$ cat src/rtl/dmem_request.sv
// dmem_request: MEM-stage data-cache request controller.
//
// Turns the EX/MEM load/store enables into a held cache request, stalls the
// upstream pipeline until the cache acknowledges with dhit, and hands the
// captured load data to the MEM/WB latch.
//
// Optional feature: define LLSC_EN to add load-linked / store-conditional
// support. This adds a link register and the LL_in, SC_in, snoop_inv and
// snoop_addr inputs. Without the macro, those ports and the link register
// do not exist.
//
// Ports
//   CLK, nRST              clock, synchronous active-low reset
//   memREN_in, memWEN_in   load / store request from EX/MEM (store wins)
//   addr_in, store_in      byte address and store data
//   flush                  squash of the MEM-stage instruction (IDLE only)
//   dhit, dmemload         cache acknowledge and read data
//   dmemREN, dmemWEN       cache strobes, high for the whole REQ state
//   dmemaddr, dmemstore    registered cache address / store data
//   mem_stall              freezes PC, IF/ID, ID/EX and EX/MEM
//   dmemload_out           captured load data (or SC success flag)
//   done                   one-cycle completion pulse
//   misalign               one-cycle pulse on a misaligned request
//   LL_in, SC_in           (LLSC_EN) load-linked / store-conditional
//   snoop_inv, snoop_addr  (LLSC_EN) remote invalidate that breaks the link
module dmem_request (
  input  logic        CLK,
  input  logic        nRST,
  input  logic        memREN_in,
  input  logic        memWEN_in,
  input  logic [31:0] addr_in,
  input  logic [31:0] store_in,
  input  logic        flush,
  input  logic        dhit,
  input  logic [31:0] dmemload,
`ifdef LLSC_EN
  input  logic        LL_in,
  input  logic        SC_in,
  input  logic        snoop_inv,
  input  logic [31:0] snoop_addr,
`endif
  output logic        dmemREN,
  output logic        dmemWEN,
  output logic [31:0] dmemaddr,
  output logic [31:0] dmemstore,
  output logic        mem_stall,
  output logic [31:0] dmemload_out,
  output logic        done,
  output logic        misalign
);

  typedef enum logic [1:0] {IDLE, REQ, DONE} state_t;

  state_t      state_q, state_d;
  logic [31:0] addr_q, addr_d;
  logic [31:0] store_q, store_d;
  logic [31:0] load_q, load_d;
  logic        is_store_q, is_store_d;

  logic access;
  logic request;

  assign access  = memREN_in | memWEN_in;
  assign request = access & ~flush & (addr_in[1:0] == 2'b00);

`ifdef LLSC_EN
  logic        link_valid_q, link_valid_d;
  logic [29:0] link_addr_q, link_addr_d;
  logic        is_sc_q, is_sc_d;
  logic        is_ll_q, is_ll_d;
  logic        link_set, link_clr;
  logic        unused_snoop_lsb;

  assign unused_snoop_lsb = ^snoop_addr[1:0];
`endif

  always_comb begin
    state_d    = state_q;
    addr_d     = addr_q;
    store_d    = store_q;
    load_d     = load_q;
    is_store_d = is_store_q;
    dmemREN    = 1'b0;
    dmemWEN    = 1'b0;
    mem_stall  = 1'b0;
    done       = 1'b0;
    misalign   = 1'b0;
`ifdef LLSC_EN
    is_sc_d      = is_sc_q;
    is_ll_d      = is_ll_q;
    link_set     = 1'b0;
    link_clr     = 1'b0;
    link_valid_d = link_valid_q;
    link_addr_d  = link_addr_q;
`endif

    case (state_q)
      IDLE: begin
        // Outputs are gated by nRST so nothing leaks out while held in reset.
        misalign = nRST & access & ~flush & (addr_in[1:0] != 2'b00);
        if (request) begin
          mem_stall  = nRST;
          addr_d     = addr_in;
          store_d    = store_in;
          is_store_d = memWEN_in;
          state_d    = REQ;
`ifdef LLSC_EN
          is_sc_d = memWEN_in & SC_in;
          is_ll_d = ~memWEN_in & LL_in;
          // A failing SC never touches the cache; it completes next cycle
          // with a zero result.
          if (memWEN_in && SC_in &&
              !(link_valid_q && (addr_in[31:2] == link_addr_q))) begin
            state_d  = DONE;
            load_d   = 32'd0;
            link_clr = 1'b1;
          end
`endif
        end
      end

      REQ: begin
        mem_stall = 1'b1;
        dmemREN   = ~is_store_q;
        dmemWEN   = is_store_q;
        if (dhit) begin
          state_d = DONE;
          if (!is_store_q) load_d = dmemload;
`ifdef LLSC_EN
          if (is_sc_q) begin
            load_d   = 32'd1;
            link_clr = 1'b1;
          end
          if (is_store_q && (addr_q[31:2] == link_addr_q)) link_clr = 1'b1;
          if (is_ll_q) link_set = 1'b1;
`endif
        end
      end

      DONE: begin
        done    = 1'b1;
        state_d = IDLE;
      end

      default: state_d = IDLE;
    endcase

`ifdef LLSC_EN
    if (link_set) begin
      link_valid_d = 1'b1;
      link_addr_d  = addr_q[31:2];
    end
    if (link_clr) link_valid_d = 1'b0;
    // Compared against the post-update address so a snoop on the line being
    // linked this very cycle still kills the link.
    if (snoop_inv && (snoop_addr[31:2] == link_addr_d)) link_valid_d = 1'b0;
`endif
  end

  always_ff @(posedge CLK) begin
    if (!nRST) begin
      state_q    <= IDLE;
      addr_q     <= 32'd0;
      store_q    <= 32'd0;
      load_q     <= 32'd0;
      is_store_q <= 1'b0;
`ifdef LLSC_EN
      is_sc_q      <= 1'b0;
      is_ll_q      <= 1'b0;
      link_valid_q <= 1'b0;
      link_addr_q  <= 30'd0;
`endif
    end else begin
      state_q    <= state_d;
      addr_q     <= addr_d;
      store_q    <= store_d;
      load_q     <= load_d;
      is_store_q <= is_store_d;
`ifdef LLSC_EN
      is_sc_q      <= is_sc_d;
      is_ll_q      <= is_ll_d;
      link_valid_q <= link_valid_d;
      link_addr_q  <= link_addr_d;
`endif
    end
  end

  assign dmemaddr     = addr_q;
  assign dmemstore    = store_q;
  assign dmemload_out = load_q;

endmodule

$ cat config.mk
export PLATFORM = ihp-sg13g2
export DESIGN_NAME = dmem_request
export DESIGN_NICKNAME = d
export VERILOG_FILES = /design/src/rtl/dmem_request.sv
export SDC_FILE = /design/constraint.sdc
export NUM_CORES = 1
export LEC_CHECK = 0
export BUFFER_PORTS_ARGS = -buffer_cell sg13g2_buf_2
export CAP_MARGIN = 20
export CELL_PAD_IN_SITES_DETAIL_PLACEMENT = 0
export CELL_PAD_IN_SITES_GLOBAL_PLACEMENT = 1
export CORE_UTILIZATION = 40
export CTS_CLUSTER_SIZE = 6
export DETAILED_ROUTE_END_ITERATION = 8
export HOLD_SLACK_MARGIN = 0.03
export PLACE_DENSITY_LB_ADDON = 0.1
export SETUP_SLACK_MARGIN = 0.5
export SYNTH_ARGS = -nofsm -noshare
export SYNTH_HDL_FRONTEND = slang
export SYNTH_SLANG_ARGS = --single-unit
$ cat constraint.sdc
create_clock -name CLK -period 1.2 [get_ports CLK]
set_input_delay 0.24 -clock CLK [delete_from_list [all_inputs] [get_ports CLK]]
set_output_delay 0.24 -clock CLK [all_outputs]
set_load 0.05 [all_outputs]
==> metrics.md, run 1 <==
| Metric | Value |
|---|---|
| Drt drc | 0 |
| Post-synthesis mux area share | 0.128 |
| Seq/Total Area, Yosys | 0.548 |
| Core Util, Final | 0.712 |
| Leak | 556 nW |
| RD Place Congestion | 0.528 |
| Top_reg_cell synth | dfrbpq_1 |
| Post-Layout Cell Count | 917 |
| Compound-cell area share of the yosys netlist | 0.0687 |
| Root buf cell | buf_8 |
| Worst-margin pin slew | 0.197 ns |
| DR vias/cell | 4.77 |
| Wire length per cell | 24.5 um |
| Starting Density | 0.415 |
| Synth area leader | dfrbpq_1 |
| Max cap viols | 0 |
| R2r startpoint | state_q[1]$_SDFFE_PN0P_ |
| Post-synth top cells | and2_1 (125), dfrbpq_1 (99), mux2_1 (59) |
| Worst Skew | 0.00381 ns |
| CTS clk-pin slew, worst paths | 0.03 ns |
| Antenna viol nets, final | 0 |
| FF-to-FF End | dmemaddr[28]$_SDFFE_PN0P_ |
| DP Cell Count | 788 |
| Final Cell Area | 15200 um^2 |
| Power Total | 8.54 mW |
| Largest family of logic cells by synthesized area | simple AND/OR/NAND/NOR gates |
| DIE WIDTH | 184 um |
| Via count | 4376 |
| IO Pins | 203 |
| Worst path arrival time | 1.05 ns |
| HP Class | in -> reg |
| Total GRT Usage | 0.0894 |
| Min Tclk post-route | 1.29 ns |
| CP max FO | 2 |
| Antenna violations before repair | 0 |
| Die height | 184 um |
| Mapped Avg Cell Area | 19.7 um^2 |
| Nets | 1008 |
| Cell area after synthesis | 8850 um^2 |
| RSZ-0062 raised after global routing | yes |
| Share of cells above drive strength 1 | 0.407 |
| Post-synthesis simple-gate area fraction | 0.185 |
| Vias in the first global route | 4673 |
| N_taps | 0 |
| Row cnt | 38 |
| PnR worst setup slack | -0.0869 ns |
| Top-area cell type share of the netlist area | 0.548 |
| Count leader, synth | and2_1 |
| Critical path class | reg -> out |
| Post-synthesis cell type count | 24 |
| Worst path required time | 0.96 ns |
| Number of clock sinks | 99 |
| Tcrit/Tclk final | 1.07 |
| Max-fanout violation count | 1 |
| First-pass GRT wire length | 33.7 mm |
| H-tree depth | 4 |
| Top cells by area, synth | dfrbpq_1 (55%), and2_1 (13%), mux2_1 (12%) |
| FF+latch count, synth | 99 |
| Slew HR | 0.921 |
| Setup slack, reg-to-reg | -0.08 ns |
| Largest net degree at the start of global routing | 17 |
| # hold bufs at CTS | 0 |
| Die area | 33800 um^2 |
| Port Buf Inserts | 202 |
| Crit path to | misalign |
| Final Max Slew Viols | 0 |
| Yosys warning count | 1 |
| Synth-to-layout area growth | 71.4% |
| Core ar. | 21300 um^2 |
| Dpl cell area | 11600 um^2 |
| Failing checks | max-fanout violations, negative setup slack |
| CP startpoint kind | flop |
| Crit path launch | state_q[1]$_SDFFE_PN0P_ |
| # setup viols final | 60 |
| Fin. Hold Viols | 0 |
| VDD IR-drop max | 9440 uV |
| Post-Route WL | 22.5 mm |
| DP HPWL | 16.9 mm |
| Pwr Density | 563 nW/um^2 |
| Max Buffers Root-to-Sink | 2 |
| Fraction of synthesized cell area in xor and xnor cells | 0 |
| Syn Inst Count | 449 |
| Clock Latency Late Sink | 0.29 ns |
| Run status | finished, violations left |
| 1st-pass router iterations | 4 |
| Total gr overflow | 0 |
| Diode count | 0 |
| Total CTS buffers | 17 |
| Sum of negative setup slack | -3.32 ns |
| 1st-iter DRT viols | 210 |
| R2R depth | 10 |
| Worst Setup End Kind | primary output |
| Peak Freq | 777 MHz |
| CTS tree | built |
[kinds of logic after synthesis]
| group | Yosys count |
|---|---|
| simple gates | 178 |
| mux | 62 |
| flops | 99 |
| buf+inv | 42 |
| other cells | 1 |
| compound gates | 67 |
[state kept, by name, summed over array words and instances, names as in the netlist]
signal and flops:
dmemload_out 32, state_q 2, dmemstore 32, is_store_q 1, dmemaddr 32
[timing repair]
item	4_1_cts	5_1_grt
pin swaps	13	31
setup endpoints to repair	200	200
gates resized for setup	333	12
setup buffers	71	28
[power breakdown]
group	internal, mW	switching, mW
registers	4.59	0.0413
logic	0.460	0.399
clock network	2.03	1.01
total	7.08	1.45
[worst max-delay path, cell delays in order (launching register included)]
cell	delay, ns
dfrbpq_2	0.19
nor2_2	0.06
buf_2	0.09
nand3_1	0.10
buf_1	0.10
nor3_2	0.09
buf_8	0.11
[placed cells by master, fill, tap and decap left out, types with 2 or more instances in the layout]
| cell | netlist | layout |
|---|---|---|
| and3_1 | 3 | 3 |
| inv_1 | 1 | 14 |
| mux2_2 | 3 | 3 |
| and2_1 | 125 | 124 |
| tiehi | 1 | 99 |
| dfrbpq_2 | 0 | 96 |
| nor2b_2 | 0 | 2 |
| or2_1 | 2 | 2 |
| nor2_2 | 1 | 2 |
| buf_1 | 16 | 133 |
| buf_4 | 0 | 4 |
| buf_8 | 1 | 121 |
| o21ai_1 | 34 | 34 |
| nand2b_1 | 3 | 2 |
| a21oi_1 | 33 | 33 |
| nand3_1 | 34 | 34 |
| mux2_1 | 59 | 59 |
| buf_2 | 17 | 118 |
| nor3_2 | 1 | 2 |
| buf_16 | 7 | 22 |
| dfrbpq_1 | 99 | 3 |
[layout make-up]
type                    instances  area [um^2]
clock buffers                  17          749
clock inverters                13         70.8
fillers                       941         6140
inverters                       1         5.44
multi-input cells             307         3400
flip-flops and latches         99         5020
tie cells                      99          719
repair buffers                381         5200
[per-stage QoR]
stage          setup WS (ns)  hold WS [ns]
6_report             -0.0869         0.120
2_1_floorplan         0.0104         0.314
3_3_place_gp          0.0175         0.295
4_1_cts              -0.0821        0.0997
5_1_grt               -0.161         0.102
3_5_place_dp         -0.0278         0.300
[worst min path at each step]
stage | start | to | slack [ns] | depth (start not counted)
6_report | dmemload[18] | dmemload_out[18]$_SDFFE_PN0P_ | 0.12 | 3
5_1_grt | dmemload[16] | dmemload_out[16]$_SDFFE_PN0P_ | 0.10 | 3
4_1_cts | dmemload[16] | dmemload_out[16]$_SDFFE_PN0P_ | 0.1 | 3
3_5_place_dp | dmemaddr[0]$_SDFFE_PN0P_ | dmemaddr[0]$_SDFFE_PN0P_ | 0.30 | 1
3_3_place_gp | dmemload_out[28]$_SDFFE_PN0P_ | dmemload_out[28]$_SDFFE_PN0P_ | 0.30 | 2
2_1_floorplan | is_store_q$_SDFFE_PN0P_ | is_store_q$_SDFFE_PN0P_ | 0.31 | 2
[routing by layer]
metal / up-vias / global-route usage / routed length [um]
Metal3: 58 / 0.130 / 9100
Metal1: 2412 / - / -
Metal5: - / 0 / 0
Metal4: 0 / 0.00239 / 408
Metal2: 1906 / 0.237 / 13000
(Power assumes the default switching activity.)
==> run 2: changes to the inputs <==
--- a/config.mk
+++ b/config.mk
@@ -12,7 +12,7 @@
 export CORE_UTILIZATION = 40
 export CTS_CLUSTER_SIZE = 6
 export DETAILED_ROUTE_END_ITERATION = 8
-export HOLD_SLACK_MARGIN = 0.03
+export MAX_ROUTING_LAYER = Metal4
 export PLACE_DENSITY_LB_ADDON = 0.1
 export SETUP_SLACK_MARGIN = 0.5
 export SYNTH_ARGS = -nofsm -noshare
==> run 2 against run 1 <==
  * The flow still finishes with violations (max-fanout violations, negative setup slack)
  * Combinational power about the same
  * Global-route usage up 3.5 points
  * Setup slack worse by 0.0014 ns
  * Core utilization about the same
  * Clock power about the same
  * Maximum frequency down 0.11%
  * Sequential power about the same
  * Wire length up 0.56%
  * Register-to-register slack about the same
  * Final cell count down 0.11%
  * First-iteration DRC count up 9.5%
==> metrics.md, run 2 (synthesis gave the netlist of run 1 again) <==
| Metric | Value |
|---|---|
| Wire length on Metal3 | 9.11 mm (was 9.10 mm) |
| Root buf cell | buf_8 (unchanged) |
| 1st-iter DRT viols | 230 (was 210) |
| Commonest non-fill, non-tap cells in the layout | buf_1 (133), and2_1 (124), buf_8 (119), buf_2 (118), tiehi (99) (was buf_1 (133), and2_1 (124), buf_8 (121), buf_2 (118), tiehi (99)) |
| Fill cell count | 940 (was 941) |
| Final Max Slew Viols | 0 (unchanged) |
| Post-Route WL | 22.6 mm (was 22.5 mm) |
| Total GRT Usage | 0.124 (was 0.0894) |
| Port Buf Inserts | 202 (unchanged) |
| Worst Setup End Kind | primary output (unchanged) |
| Vias in the first global route | 4705 (was 4673) |
| Die height | 184 um (unchanged) |
| DP HPWL | 16.9 mm (unchanged) |
| Worst Skew | 0.00385 ns (was 0.00381 ns) |
| WHS Path Cells | 3 (unchanged) |
| FF-to-FF End | dmemaddr[28]$_SDFFE_PN0P_ (unchanged) |
| Total CTS buffers | 17 (unchanged) |
| Diode count | 0 (unchanged) |
| Tcrit/Tclk final | 1.07 (about the same) |
| Worst-margin pin slew | 0.197 ns (about the same) |
| R2r startpoint | state_q[1]$_SDFFE_PN0P_ (unchanged) |
| Antenna violations before repair | 0 (unchanged) |
| PnR worst setup slack | -0.0883 ns (was -0.0869 ns) |
| First-pass GRT wire length | 33.9 mm (was 33.7 mm) |
| Max-fanout violation count | 1 (unchanged) |
| Total gr overflow | 0 (unchanged) |
| DIE WIDTH | 184 um (unchanged) |
| DR WL Metal4 | 586 um (was 408 um) |
| # hold bufs at CTS | 0 (unchanged) |
| # setup viols final | 61 (was 60) |
| Number of clock sinks | 99 (unchanged) |
| Setup slack, reg-to-reg | -0.08 ns (about the same) |
| Starting Density | 0.415 (unchanged) |
| 1st-pass router iterations | 4 (unchanged) |
| Critical path class | reg -> out (unchanged) |
| Via count | 4393 (was 4376) |
| Fin. Hold Viols | 0 (unchanged) |
| Crit path launch | state_q[1]$_SDFFE_PN0P_ (unchanged) |
| Drt drc | 0 (unchanged) |
| Run status | finished, violations left (unchanged) |
| Top routing layer used | Metal4 (unchanged) |
| Max cap viols | 0 (unchanged) |
| Failing checks | max-fanout violations, negative setup slack (unchanged) |
| Worst Min Path Start | dmemload[18] (unchanged) |
| VDD IR-drop max | 9440 uV (about the same) |
| IO Pins | 203 (unchanged) |
| Sum of negative setup slack | -3.52 ns (was -3.32 ns) |
| Pwr Density | 563 nW/um^2 (about the same) |
| R2R depth | 10 (unchanged) |
| N_taps | 0 (unchanged) |
| Nets | 1007 (was 1008) |
| CP startpoint kind | flop (unchanged) |
| Clock Latency Late Sink | 0.29 ns (about the same) |
| Wire length per cell | 24.7 um (was 24.5 um) |
| Antenna viol nets, final | 0 (unchanged) |
| Core ar. | 21300 um^2 (unchanged) |
| CTS clk-pin slew, worst paths | 0.03 ns (about the same) |
| CTS tree | built (unchanged) |
| Synth-to-layout area growth | 71.4% (about the same) |
| RSZ-0062 raised after global routing | yes (unchanged) |
| Die area | 33800 um^2 (unchanged) |
| Leak | 556 nW (unchanged) |
| Most common cell after layout, fill and taps aside | buf_1 (unchanged) |
| Min Tclk post-route | 1.29 ns (about the same) |
| Worst path arrival time | 1.05 ns (about the same) |
| RD Place Congestion | 0.659 (was 0.528) |
| Worst Hold Path EP | dmemload_out[18]$_SDFFE_PN0P_ (unchanged) |
| Peak Freq | 776 MHz (was 777 MHz) |
| Metal2 WL | 12.9 mm (was 13.0 mm) |
| DR vias/cell | 4.80 (was 4.77) |
| HP Class | in -> reg (unchanged) |
| Power Total | 8.54 mW (about the same) |
| Share of cells above drive strength 1 | 0.406 (was 0.407) |
| Max Buffers Root-to-Sink | 2 (unchanged) |
| Largest net degree at the start of global routing | 17 (unchanged) |
| Row cnt | 38 (unchanged) |
| H-tree depth | 4 (unchanged) |
| Worst path required time | 0.96 ns (about the same) |
| CP max FO | 2 (unchanged) |
| Slew HR | 0.921 (about the same) |
## run 2: cell types whose count changed in the layout (fill, tap and decap cells not counted)
cell    change
buf_8       -2
buf_16      +1
## run 2: power breakdown
group | switching, mW | internal [mW]
clock | 1.01 | 2.03
sequential | 0.0415 | 4.59
combinational | 0.400 | 0.460
total | 1.46 | 7.08
## run 2: area by class of cell
class                           count  area, um^2  area share
Timing Repair Buffer              380        5190       0.343
Sequential cell                    99        5020       0.331
Multi-Input combinational cell    307        3400       0.224
Clock buffer                       17         749      0.0494
Tie cell                           99         719      0.0474
Clock inverter                     13        70.8     0.00467
Inverter                            1        5.44    0.000359
## run 2: stage by stage
step	instances	hold slack [ns]	utilization	area [um^2]	worst slack, ns
after floorplan	547	0.314	-	9790	0.0104
after global placement	786	0.295	0.543	11600	0.0175
after detailed placement	788	0.300	0.544	11600	-0.0278
after CTS	889	0.0997	0.698	14900	-0.0821
after global routing	916	0.101	0.712	15200	-0.161
final	916	0.120	0.712	15200	-0.0883
## run 2: critical path, stage by stage (launching register included)
cell and delay [ns]:
dfrbpq_2 0.19, nor2_2 0.06, buf_2 0.08, nand3_1 0.11, buf_1 0.10, nor3_2 0.09
buf_8 0.11
## run 2: what timing repair did
item	CTS	global route
gates resized for setup	333	13
cloned	0	0
setup buffers	71	27
setup endpoints to repair	200	200
pin swaps	13	31
## run 2: worst max path at each step
stage,to,slack (ns),depth (start not counted)
floorplan,mem_stall,0.01,5
global placement,dmemaddr[31]$_SDFFE_PN0P_,0.02,6
detailed placement,dmemstore[29]$_SDFFE_PN0P_,-0.03,6
CTS,mem_stall,-0.08,5
global route,dmemaddr[28]$_SDFFE_PN0P_,-0.16,10
finish,misalign,-0.09,6
## run 2: per-layer routing
metal / vias up / GRT usage
Metal1: 2408 / -
Metal2: 1908 / 0.237
Metal3: 77 / 0.130
Metal4: 0 / 0.00239
Metal5: - / -
==> run 3: changes to the inputs <==
--- a/config.mk
+++ b/config.mk
@@ -7,13 +7,12 @@
 export LEC_CHECK = 0
 export BUFFER_PORTS_ARGS = -buffer_cell sg13g2_buf_2
 export CAP_MARGIN = 20
-export CELL_PAD_IN_SITES_DETAIL_PLACEMENT = 0
-export CELL_PAD_IN_SITES_GLOBAL_PLACEMENT = 1
-export CORE_UTILIZATION = 40
+export CORE_UTILIZATION = 51
 export CTS_CLUSTER_SIZE = 6
 export DETAILED_ROUTE_END_ITERATION = 8
+export GPL_ROUTABILITY_DRIVEN = 1
 export MAX_ROUTING_LAYER = Metal4
-export PLACE_DENSITY_LB_ADDON = 0.1
+export PLACE_DENSITY = 0.83
 export SETUP_SLACK_MARGIN = 0.5
 export SYNTH_ARGS = -nofsm -noshare
 export SYNTH_HDL_FRONTEND = slang
==> run 3 against run 2 <==
  * The flow still finishes with violations (max-fanout violations, negative setup slack)
  * Clock power is 36% lower
  * Wire length is 33% higher
  * Sequential cell count unchanged
  * Maximum frequency decreased by 3.3%
  * Core utilization up 18 points
  * Setup slack lost 0.044 ns
  * Cell area fell by 0.66%
  * Final cell count up 0.44%
==> metrics.md, run 3 (synthesis gave the netlist of run 1 again) <==
| Metric | Value |
|---|---|
| Total CTS buffers | 17 (unchanged) |
| Metal3 usage | 0.150 (was 0.130) |
| Row cnt | 34 (was 38) |
| Diode count | 0 (unchanged) |
| Crit path largest cell delay | 0.20 ns (was 0.19 ns) |
| # hold bufs at CTS | 0 (unchanged) |
| Most Crowded Layer GR | Metal2 (unchanged) |
| Logic pwr share | 0.124 (was 0.101) |
| Antenna viol nets, final | 0 (unchanged) |
| DR vias/cell | 5.88 (was 4.80) |
| Switch share | 0.190 (was 0.170) |
| 1st-pass router iterations | 5 (was 4) |
| Via count | 5412 (was 4393) |
| Antenna violations before repair | 0 (unchanged) |
| Failing checks | max-fanout violations, negative setup slack (unchanged) |
| Core ar. | 16800 um^2 (was 21300 um^2) |
| Pwr Density | 500 nW/um^2 (was 563 nW/um^2) |
| Leak | 312 nW (was 556 nW) |
| CTS clk-pin slew, worst paths | 0.04 ns (was 0.03 ns) |
| Total gr overflow | 0 (unchanged) |
| HP Class | in -> reg (unchanged) |
| H-tree depth | 4 (unchanged) |
| RSZ-0062 raised after global routing | yes (unchanged) |
| Worst Skew | 0.00877 ns (was 0.00385 ns) |
| Tcrit/Tclk final | 1.11 (was 1.07) |
| Critical path class | reg -> out (unchanged) |
| PnR worst setup slack | -0.133 ns (was -0.0883 ns) |
| Share of cells above drive strength 1 | 0.407 (was 0.406) |
| VDD IR-drop max | 5770 uV (was 9440 uV) |
| Synth-to-layout area growth | 70.2% (was 71.4%) |
| Total GRT Usage | 0.177 (was 0.124) |
| Worst Setup End Kind | primary output (unchanged) |
| Sum of negative setup slack | -0.259 ns (was -3.52 ns) |
| Fin. Hold Viols | 0 (unchanged) |
| WP buf/inv | 1 (was 3) |
| DP HPWL | 16.5 mm (was 16.9 mm) |
| Port Buf Inserts | 202 (unchanged) |
| Power Total | 7.52 mW (was 8.54 mW) |
| RD Place Congestion | 0.716 (was 0.659) |
| First-pass GRT wire length | 39.3 mm (was 33.9 mm) |
| DP Cell Count | 772 (was 788) |
| Crit path launch | state_q[1]$_SDFFE_PN0P_ (unchanged) |
| Max cap viols | 0 (unchanged) |
| Post-Route WL | 30.1 mm (was 22.6 mm) |
| Die height | 167 um (was 184 um) |
| Net Sw Power | 1.43 mW (was 1.46 mW) |
| N_taps | 0 (unchanged) |
| Most common cell after layout, fill and taps aside | buf_1 (unchanged) |
| Commonest non-fill, non-tap cells in the layout | buf_1 (137), buf_8 (132), and2_1 (124), buf_2 (115), tiehi (99) (was buf_1 (133), and2_1 (124), buf_8 (119), buf_2 (118), tiehi (99)) |
| # setup viols final | 4 (was 61) |
| Vias in the first global route | 4862 (was 4705) |
| DIE WIDTH | 167 um (was 184 um) |
| Internal | 6.10 mW (was 7.08 mW) |
| CP max FO | 3 (was 2) |
| Max-fanout violation count | 1 (unchanged) |
| Worst-margin pin slew | 0.208 ns (was 0.197 ns) |
| Worst path arrival time | 1.09 ns (was 1.05 ns) |
| CP top delay family | simple AND/OR/NAND/NOR gates (was buffers and inverters) |
| Peak Freq | 750 MHz (was 776 MHz) |
| Min Tclk post-route | 1.33 ns (was 1.29 ns) |
| IO Pins | 203 (unchanged) |
| 1st-iter DRT viols | 571 (was 230) |
| Wire length per cell | 32.7 um (was 24.7 um) |
| Number of clock sinks | 99 (unchanged) |
| Global routing usage on Metal4 | 0.00538 (was 0.00239) |
| Flop pwr share | 0.615 (was 0.543) |
| Clk pwr share | 0.261 (was 0.356) |
| Drt drc | 0 (unchanged) |
| Run status | finished, violations left (unchanged) |
| R2r startpoint | state_q[1]$_SDFFE_PN0P_ (unchanged) |
| Largest net degree at the start of global routing | 17 (unchanged) |
| Nets | 1011 (was 1007) |
| Final Max Slew Viols | 0 (unchanged) |
| Worst path required time | 0.96 ns (about the same) |
| CP Cell Sequence | nor2_2 > nand3_1 > o21ai_1 > buf_4 (was nor2_2 > buf_2 > nand3_1 > buf_1 > nor3_2 > buf_8) |
| Root buf cell | buf_4 (was buf_8) |
| Clock Latency Late Sink | 0.34 ns (was 0.29 ns) |
| Die area | 27800 um^2 (was 33800 um^2) |
| Starting Density | 0.525 (was 0.415) |
| Register area | 5020 um^2 (about the same) |
| Grt Metal2 use | 0.385 (was 0.237) |
| Slew HR | 0.917 (was 0.921) |
| Area taken by multi-input logic gates | 3410 um^2 (was 3400 um^2) |
| Max Buffers Root-to-Sink | 2 (unchanged) |
| Fill cell count | 455 (was 940) |
| CTS tree | built (unchanged) |
| CP startpoint kind | flop (unchanged) |
| Post-Layout Cell Count | 920 (was 916) |
| Worst Min Path Start | dmemload[20] (was dmemload[18]) |
| CP max-delay cell | dfrbpq_2 (unchanged) |
[run 3: layout make-up]
| cell class | instances | area share |
|---|---|---|
| repair buffers | 384 | 0.361 |
| inverters | 1 | 0.000361 |
| tie cells | 99 | 0.0477 |
| clock inverters | 13 | 0.00470 |
| flip-flops and latches | 99 | 0.333 |
| clock buffers | 17 | 0.0260 |
| multi-input cells | 307 | 0.227 |
[run 3: tightest hold or removal path: stages]
cell and delay [ns]:
buf_2 0.06, nand3_1 0.03, a21oi_1 0.05
[run 3: power groups by stage]
stage	Clock (mW)	Sequential (mW)	Combinational, mW
finish	1.96	4.63	0.933
CTS	1.90	4.62	0.815
detailed placement	0	4.64	0.628
global route	2.10	4.63	0.978
floorplan	0	4.74	0.336
global placement	0	4.63	0.613
[run 3: metrics by stage]
stage	setup WS [ns]	instance area, um^2	util	hold slack [ns]
2_1_floorplan	0.0104	9790	-	0.314
3_3_place_gp	0.0412	11400	0.675	0.287
3_5_place_dp	0.0263	11400	0.675	0.280
4_1_cts	-0.0487	14500	0.859	0.0765
5_1_grt	-0.204	15100	0.894	0.0661
6_report	-0.133	15100	0.894	0.0865
[run 3: layer usage]
layer | vias to the layer above | wire, um
Metal1 | 2422 | -
Metal2 | 2608 | 17200
Metal3 | 382 | 10100
Metal4 | 0 | 2740
Metal5 | - | 0
[run 3: timing repair]
item | in CTS | in global routing
setup endpoints to repair | 200 | 200
pin swaps | 64 | 24
resized for setup | 340 | 35
setup buffers | 75 | 43
[run 3: path summary, 6_finish.rpt]
kind,endpoint,slack (ns),cells past startpoint
worst max register to register,dmemload_out[17]$_SDFFE_PN0P_,0.02,9
worst min-delay path,dmemload_out[20]$_SDFFE_PN0P_,0.09,3
worst max-delay path,mem_stall,-0.13,4
worst min register to register,dmemaddr[0]$_SDFFE_PN0P_,0.31,1
